File: config.mk
export PLATFORM = ihp-sg13g2
export DESIGN_NAME = div_8_9
export DESIGN_NICKNAME = d
export VERILOG_FILES = /design/src/rtl/div_8_9.sv
export SDC_FILE = /design/constraint.sdc
export NUM_CORES = 1
export LEC_CHECK = 0
export BUFFER_PORTS_ARGS = -buffer_cell sg13g2_buf_2
export CAP_MARGIN = 15
export CORE_AREA = 22 22 85 88
export CTS_CLUSTER_SIZE = 7
export DETAILED_ROUTE_END_ITERATION = 7
export DIE_AREA = 0 0 107 110
export PLACE_DENSITY = 0.33
export RECOVER_POWER = 25
export SLEW_MARGIN = 20
export SYNTH_ARGS = -nofsm -noshare
export SYNTH_HDL_FRONTEND = slang
export SYNTH_SLANG_ARGS = --single-unit
File: constraint.sdc
create_clock -name clk -period 0.8 [get_ports clk]
set_input_delay 0.16 -clock clk [delete_from_list [all_inputs] [get_ports clk]]
set_output_delay 0.16 -clock clk [all_outputs]
set_load 0.02 [all_outputs]
File: src/rtl/div_8_9.sv
// Dual-modulus /8 or /9 prescaler: a /4-or-/5 counter stage feeding a /2 stage.
// MC is sampled once per output period, on the edge that enters the low half,
// and selects whether that low half lasts 4 or 5 cycles.
// Both stage clocks leave through flops, so they are glitch-free and have no
// combinational path from any input.
module div_8_9 (
   input  logic clk,
   input  logic rst_n,   // active-high synchronous reset despite the name
   input  logic MC,      // 0 = /8, 1 = /9
   output logic f45,
   output logic f89
);

   // High half of the /2 stage (f89 high) and low half (f89 low, optionally stretched)
   typedef enum logic {PH_HI, PH_LO} phase_t;

   phase_t     phase, phase_nx;
   logic [2:0] c45, c45_nx;
   logic [2:0] last;
   logic       wrap;
   logic       mc_q, mc_nx;
   logic       f45_nx, f89_nx;

   // State register: counters, latched modulus and the registered output clocks
   always_ff @(posedge clk) begin
      if (rst_n) begin
         c45   <= '0;
         phase <= PH_HI;
         mc_q  <= 1'b0;
         f45   <= 1'b0;
         f89   <= 1'b0;
      end else begin
         c45   <= c45_nx;
         phase <= phase_nx;
         mc_q  <= mc_nx;
         f45   <= f45_nx;
         f89   <= f89_nx;
      end
   end

   // Next state: /4 or /5 count, /2 toggle on wrap, MC captured entering the low half
   always_comb begin
      last     = (phase == PH_LO && mc_q) ? 3'd4 : 3'd3;
      // >= rather than == so an out-of-range count (e.g. 4 while dividing by 4) still wraps
      wrap     = (c45 >= last);
      c45_nx   = c45 + 3'd1;
      phase_nx = phase;
      mc_nx    = mc_q;
      if (wrap) begin
         c45_nx   = '0;
         phase_nx = (phase == PH_HI) ? PH_LO : PH_HI;
      end
      if (phase == PH_HI && c45 == 3'd3)
         mc_nx = MC;
   end

   // Output decode from current state, registered one cycle later
   always_comb begin
      f45_nx = (c45 < 3'd2);
      f89_nx = (phase == PH_HI);
   end

endmodule

==> results of run 1 <==
==> cell families after synthesis <==
logic type | count (synthesis) | synth area share, %
AND/OR/NAND/NOR | 10 | 18.64
flip-flops | 7 | 67.74
AO/OA/AOI/OAI | 4 | 8.244
XOR/XNOR | 1 | 2.867
buffers and inverters | 1 | 1.075
other | 1 | 1.434
==> cell type report <==
class | instances | area share, %
flip-flops and latches | 7 | 55.43
multi-input cells | 15 | 24.34
tie cells | 7 | 8.211
repair buffers | 4 | 5.865
clock buffers | 3 | 4.399
clock inverters | 1 | 0.8798
inverters | 1 | 0.8798
==> power breakdown <==
group	internal (mW)	switching [mW]
clock	0.0777	0.0786
sequential	0.495	0.0104
combinational	0.0163	0.0208
total	0.589	0.110
==> Yosys cell counts <==
library cell / count / area share, %
xnor2_1: 1 / 2.9
a21oi_1: 1 / 1.8
o21ai_1: 2 / 3.6
dfrbpq_1: 7 / 68
nand2_1: 1 / 1.4
inv_1: 1 / 1.1
nor2_2: 1 / 2.2
nand4_1: 1 / 2.2
nor2_1: 1 / 1.4
a221oi_1: 1 / 2.9
nor4_1: 1 / 2.2
nor3_1: 3 / 5.4
nand2_2: 1 / 2.2
tiehi: 1 / 1.4
or2_1: 1 / 1.8
==> worst paths after layout <==
path / endpoint / cells past startpoint / start / slack (ps)
min reg2reg: c45[2]$_SDFF_PP0_ / 2 / mc_q$_SDFFE_PP0P_ / 290
max reg2reg: mc_q$_SDFFE_PP0P_ / 3 / c45[2]$_SDFF_PP0_ / 120
max: mc_q$_SDFFE_PP0P_ / 3 / c45[2]$_SDFF_PP0_ / 120
min: f89$_SDFF_PP0_ / 2 / rst_n / 180
==> registers in the layout, summed over array words and instances (netlist names) <==
name	cells
mc_q	1
phase	1
f89	1
c45	3
f45	1
==> cells in the final DEF (no fill, tap or decap), types with 2 or more instances in the layout <==
cell type,instances
tiehi,7
buf_2,7
inv_1,2
o21ai_1,2
dfrbpq_1,7
nor3_1,3
==> per-stage QoR <==
stage	instance area [um^2]	worst slack, ps	utilization (%)	power, mW
after global placement	586.1	132.6	14.50	0.5498
after global routing	618.7	70.79	15.31	0.7328
after detailed placement	586.1	139.2	14.50	0.5490
after floorplan	549.8	220.2	-	0.5321
after CTS	618.7	119.3	15.31	0.7096
final	618.7	122.5	15.31	0.6987
==> metal layers <==
metal   wire length [um]  share of wire [%]  track usage, %  vias up
Metal5                 0                  0               0        -
Metal2               377                 51           2.124       77
Metal1                 -                  -               -      112
Metal4                 2               0.27               0        0
Metal3               353                 48           2.070        2
==> critical path, stage by stage, from the launching register on <==
cell	delay, ps
dfrbpq_1	240
nor2_2	90
nand4_1	140
a21oi_1	90
==> metrics.md, run 1 <==
| Metric | Value |
|---|---|
| Status | completed |
| Fin. max-slew vios | 0 |
| Clock latency on the worst-skew pair | 150 ps |
| Final setup vio count | 0 |
| Initial core utilization | about an eighth |
| Skew final | 3.795 ps |
| Leak pwr | approximately 210 nW |
| Pins over their fanout limit | 0 |
| Antenna diodes | 0 |
| HP Class | primary input to register |
| Hold bufs inserted after CTS | 0 |
| Tcrit/Tclk final | 84.69% |
| Remaining DRCs | 0 |
| Clock Sinks | 7 |
| CP max FO | 7 |
| WL final | about 730 um |
| Power density cells | between 1000 and 1500 nW/um^2 |
| DR vias/cell | slightly above 5 |
| Post-route insts no fill | 38 |
| Avg Inst Size Synth | ~21 um^2 |
| Setup CP Type | register to register |
| Boundary Pins | 5 |
| CTS max path bufs | 2 |
| Mapped Cells | 24 |
| Area grow syn2layout | 22.22% |
| Clk slew on worst S/H paths | roughly 50 ps |
| Nets | 42 |
| Port-buffer cells | 4 |
| Register area | 342.9 um^2 |
| Die ar. | 11770 um^2 |
| Setup TNS | 0 ps |
| Synthesis-stage register bit count | 7 |
| CP Launch Type | register |
| Share of layout cells above drive strength 1 | 23.68% |
| Peak supply drop | 2234 uV |
| Final Wtd Congestion | around 0.45 |
| Multi-input gate area | 150.6 um^2 |
| Netlist cell types | 15 |
| Hold WS | 179.8 ps |
| CTS Buf Count | 3 |
| Vias after detailed routing | 191 |
| Largest net degree at the start of global routing | 8 |
| Tapcell Cnt | 0 |
| Core ar. | 4041 um^2 |
| Die height | 110 um |
| Post-CTS Repair Setup Buffers | 0 |
| Initial antenna violation count | 0 |
| Worst Path Required | approximately 830 ps |
| Post-Syn Area | 506.2 um^2 |
| Max-cap violations | 0 |
| Tot GR Track Use | 1.051% |
| Starting DRT DRC Count | 8 |
| Register area share after synthesis | 67.74% |
| Max H-tree Level | 1 |
| CTS resizes | 0 |
| Die X | 107 um |
| RSZ-0062 raised after global routing | no |
| Global-route wire length before repair | between 1000 and 1500 um |
| Drt first pass iters | 2 |
| Final hold violations | 0 |
| Worst Tran Pin Value | 124.2 ps |
| Root buf cell | buf_2 |
| Num rows | 17 |
| WL/cell | 19.32 um |
| Remaining Overflow, GRT | 0 |
| Critical path arrival | about 700 ps |
| Synth warnings | 1 |
| Slew margin rel. | between 90 and 100% |
| Fmax | 1476 MHz |
| Cell count after placement | 34 |
| Min Tclk post-route | ~680 ps |
| ANT nets after route | 0 |
| # fillers | 306 |
| Vias in the first global route | 212 |
| CTS tree | built |
| CP Capture Type | register |
Note: power is estimated with default switching activity, not from simulation.
==> run 2, diff against run 1 <==
--- a/config.mk
+++ b/config.mk
@@ -5,13 +5,14 @@
 export SDC_FILE = /design/constraint.sdc
 export NUM_CORES = 1
 export LEC_CHECK = 0
+export ABC_AREA = 1
 export BUFFER_PORTS_ARGS = -buffer_cell sg13g2_buf_2
 export CAP_MARGIN = 15
 export CORE_AREA = 22 22 85 88
 export CTS_CLUSTER_SIZE = 7
 export DETAILED_ROUTE_END_ITERATION = 7
 export DIE_AREA = 0 0 107 110
-export PLACE_DENSITY = 0.33
+export PLACE_DENSITY = 0.34
 export RECOVER_POWER = 25
 export SLEW_MARGIN = 20
 export SYNTH_ARGS = -nofsm -noshare
==> run 2 against run 1 <==
Net effect:
- die area unchanged
- cell area is 6.5% higher
- clock power is essentially flat
- critical path depth increased by 2
- global-route usage barely moved
==> metrics.md, run 2 <==
| Metric | Value |
|---|---|
| DRT Metal2 WL | about 380 um |
| Core ar. | 4041 um^2 |
| Synth warnings | 1 |
| End of the worst register-to-register path | phase$_SDFFE_PP0P_ |
| Power density cells | 1170 nW/um^2 |
| Worst Path Required | 840 ps |
| Leak pwr | 210.0 nW |
| Critical Path Max Stage Delay | 210 ps |
| CTS Buf Count | 3 |
| Post-Syn Area | between 500 and 600 um^2 |
| Setup CP Type | register to register |
| Simple-gate share of the synthesized area | a little over a quarter |
| Tapcell Cnt | 0 |
| Max H-tree Level | 1 |
| Tot GR Track Use | 1.060% |
| Routed wl Metal3 | 343 um |
| Clock Sinks | 7 |
| Combinational power share | 9.9% |
| Fin. max-slew vios | 0 |
| Vias in the first global route | roughly 210 |
| Crit path to | phase$_SDFFE_PP0P_ |
| CTS resizes | 0 |
| Area grow syn2layout | 20.60% |
| Largest cells by area after synthesis | dfrbpq_1, nor2_1, nand2_2 |
| Internal | 0.6294 mW |
| Register area share after synthesis | a little over three fifths |
| Clk network pwr share | 20.4% |
| Largest family of logic cells by synthesized area | simple AND/OR/NAND/NOR gates |
| Antenna diodes | 0 |
| Reg-to-Reg Start | c45[1]$_SDFF_PP0_ |
| Setup TNS | 0 ps |
| Largest net degree at the start of global routing | 5 |
| Mux contribution to synthesized area | 0% |
| Register share of total power | 69.7% |
| Mapped Cells | 30 |
| Boundary Pins | 5 |
| Final Wtd Congestion | 0.4531 |
| CP startpoint | c45[1]$_SDFF_PP0_ |
| Post-synthesis compound-gate area fraction | 4.319% |
| Remaining DRCs | 0 |
| Share of layout cells above drive strength 1 | 31.82% |
| HP Class | primary input to register |
| CTS tree | built |
| Initial antenna violation count | 0 |
| Peak supply drop | around 2300 uV |
| Final hold violations | 0 |
| # fillers | 311 |
| CP Capture Type | register |
| Post-DP Area | 626.0 um^2 |
| Most used cell, CP | nand2_2 |
| Setup slack, reg-to-reg | about 170 ps |
| Port-buffer cells | 4 |
| Max-cap violations | 0 |
| Final setup vio count | 0 |
| Skew final | between 3 and 4 ps |
| Remaining Overflow, GRT | 0 |
| Avg Inst Size Synth | 18.20 um^2 |
| Die height | 110 um |
| Top FF cell, synth | dfrbpq_1 |
| Reg2Reg Depth | 5 |
| WL Metal4 | 5 um |
| Synthesis-stage register bit count | 7 |
| Fmax | 1588 MHz |
| Most frequent cells in the layout | dfrbpq_1, tiehi, buf_2 |
| Hold WS | 152.4 ps |
| Most numerous cell in the Yosys netlist | dfrbpq_1 |
| Sw Ratio | 18.30% |
| Clock latency on the worst-skew pair | 150 ps |
| DPL Wire Length | 586.3 um |
| Status | completed |
| Register area | 342.9 um^2 |
| Slowest CP cell | dfrbpq_1 |
| Xor and xnor area share after synthesis | 0% |
| CP Launch Type | register |
| Hold bufs inserted after CTS | 0 |
| CTS max path bufs | 2 |
| Die X | between 100 and 150 um |
| Tcrit/Tclk final | 78.73% |
| Initial core utilization | 13.52% |
| WL/cell | 16.43 um |
| CP cell instances | nand2_2 -> inv_4 -> nand2_2 -> nand2_2 -> a21oi_2 |
| Min Tclk post-route | 629.9 ps |
| Pins over their fanout limit | 0 |
| Top cell type's share of synthesized area | around 63% |
| Switching pwr | 0.1410 mW |
| Root buf cell | buf_2 |
| Design Area, Final | 658.6 um^2 |
| Largest register by flop count | c45 |
| Nets | 48 |
| ANT nets after route | 0 |
| Yosys top cell by area | dfrbpq_1 |
| Post-synth top cells | dfrbpq_1, nor2_1, inv_1, nand2_2, nand2_1 |
| Clk slew on worst S/H paths | around 50 ps |
| Drt first pass iters | 2 |
| Die ar. | 11770 um^2 |
| RSZ-0062 raised after global routing | no |
| Post-CTS Repair Setup Buffers | 0 |
| Top sig layer | Metal4 |
| Num rows | 17 |
| Vias after detailed routing | approximately 180 |
| Critical path arrival | 670 ps |
| Starting DRT DRC Count | 8 |
| Netlist cell types | 14 |
| Global-route wire length before repair | about 1200 um |
| Multi-input gate area | 168.7 um^2 |
| Slew margin rel. | a little over nine tenths |
| Max reg flops | 3 |
| CP max FO | 4 |
| Worst Tran Pin Value | roughly 92 ps |
| WL final | 723 um |
| DR vias/cell | 4.159 |
## run 2: cell types whose count changed after synthesis, sizes merged
cell,before,now
a21oi,1,2
a221oi,1,0
inv,1,4
nand2,2,5
nand2b,0,1
nand3,0,1
nand4,1,0
nor2,2,7
nor3,3,2
nor4,1,0
o21ai,2,0
or2,1,0
xnor2,1,0
## run 2: cell families (layout without fill, tap and decap cells)
group	Yosys count	count (layout)
simple gates	16	16
flops	7	7
buf+inv	4	12
compound gates	2	2
other cells	1	7
## run 2: through the flow
| step | power [mW] | utilization [%] | worst slack, ps | cells |
|---|---|---|---|---|
| 5_1_grt | 0.8088 | 16.30 | 108.5 | 44 |
| 6_report | 0.7707 | 16.30 | 170.1 | 44 |
| 3_3_place_gp | 0.6237 | 15.49 | 162.4 | 40 |
| 3_5_place_dp | 0.6217 | 15.49 | 166.0 | 40 |
| 4_1_cts | 0.7834 | 16.30 | 154.2 | 44 |
| 2_1_floorplan | 0.5959 | - | 236.0 | 36 |
## run 2: routing by layer
metal,global-route usage (%),vias up
Metal4,0,0
Metal1,-,117
Metal2,2.083,64
Metal3,2.134,2
Metal5,0,-
## run 2: cell type report
class                      instances  area share [%]
clock buffer                       3           4.132
clock inverter                     1          0.8264
inverter                           4           4.132
multi-input combinational         18           25.62
sequential                         7           52.07
tie                                7           7.714
timing repair buffer               4           5.510
## run 2: critical path: cells and delay by family, from the launching register on
family | cells | cell delay (ps)
simple gates | 3 | 210
compound gates | 1 | 60
flops | 1 | 210
buf+inv | 1 | 50
## run 2: worst min path at each step
stage,cells past startpoint,slack [ps],end,from
after global placement,1,270,c45[0]$_SDFF_PP0_,c45[0]$_SDFF_PP0_
after floorplan,1,210,f45$_SDFF_PP0_,rst_n
after detailed placement,1,270,c45[0]$_SDFF_PP0_,c45[0]$_SDFF_PP0_
final,2,150,f45$_SDFF_PP0_,rst_n
after global routing,2,140,f89$_SDFF_PP0_,rst_n
after CTS,2,150,f89$_SDFF_PP0_,rst_n
## run 2: power groups by stage
stage          Sequential (mW)  Combinational [mW]  Clock [mW]
2_1_floorplan            0.548              0.0481           0
3_3_place_gp             0.545              0.0790           0
3_5_place_dp             0.544              0.0777           0
4_1_cts                  0.538              0.0781       0.168
5_1_grt                  0.539              0.0848       0.185
6_report                 0.537              0.0760       0.157
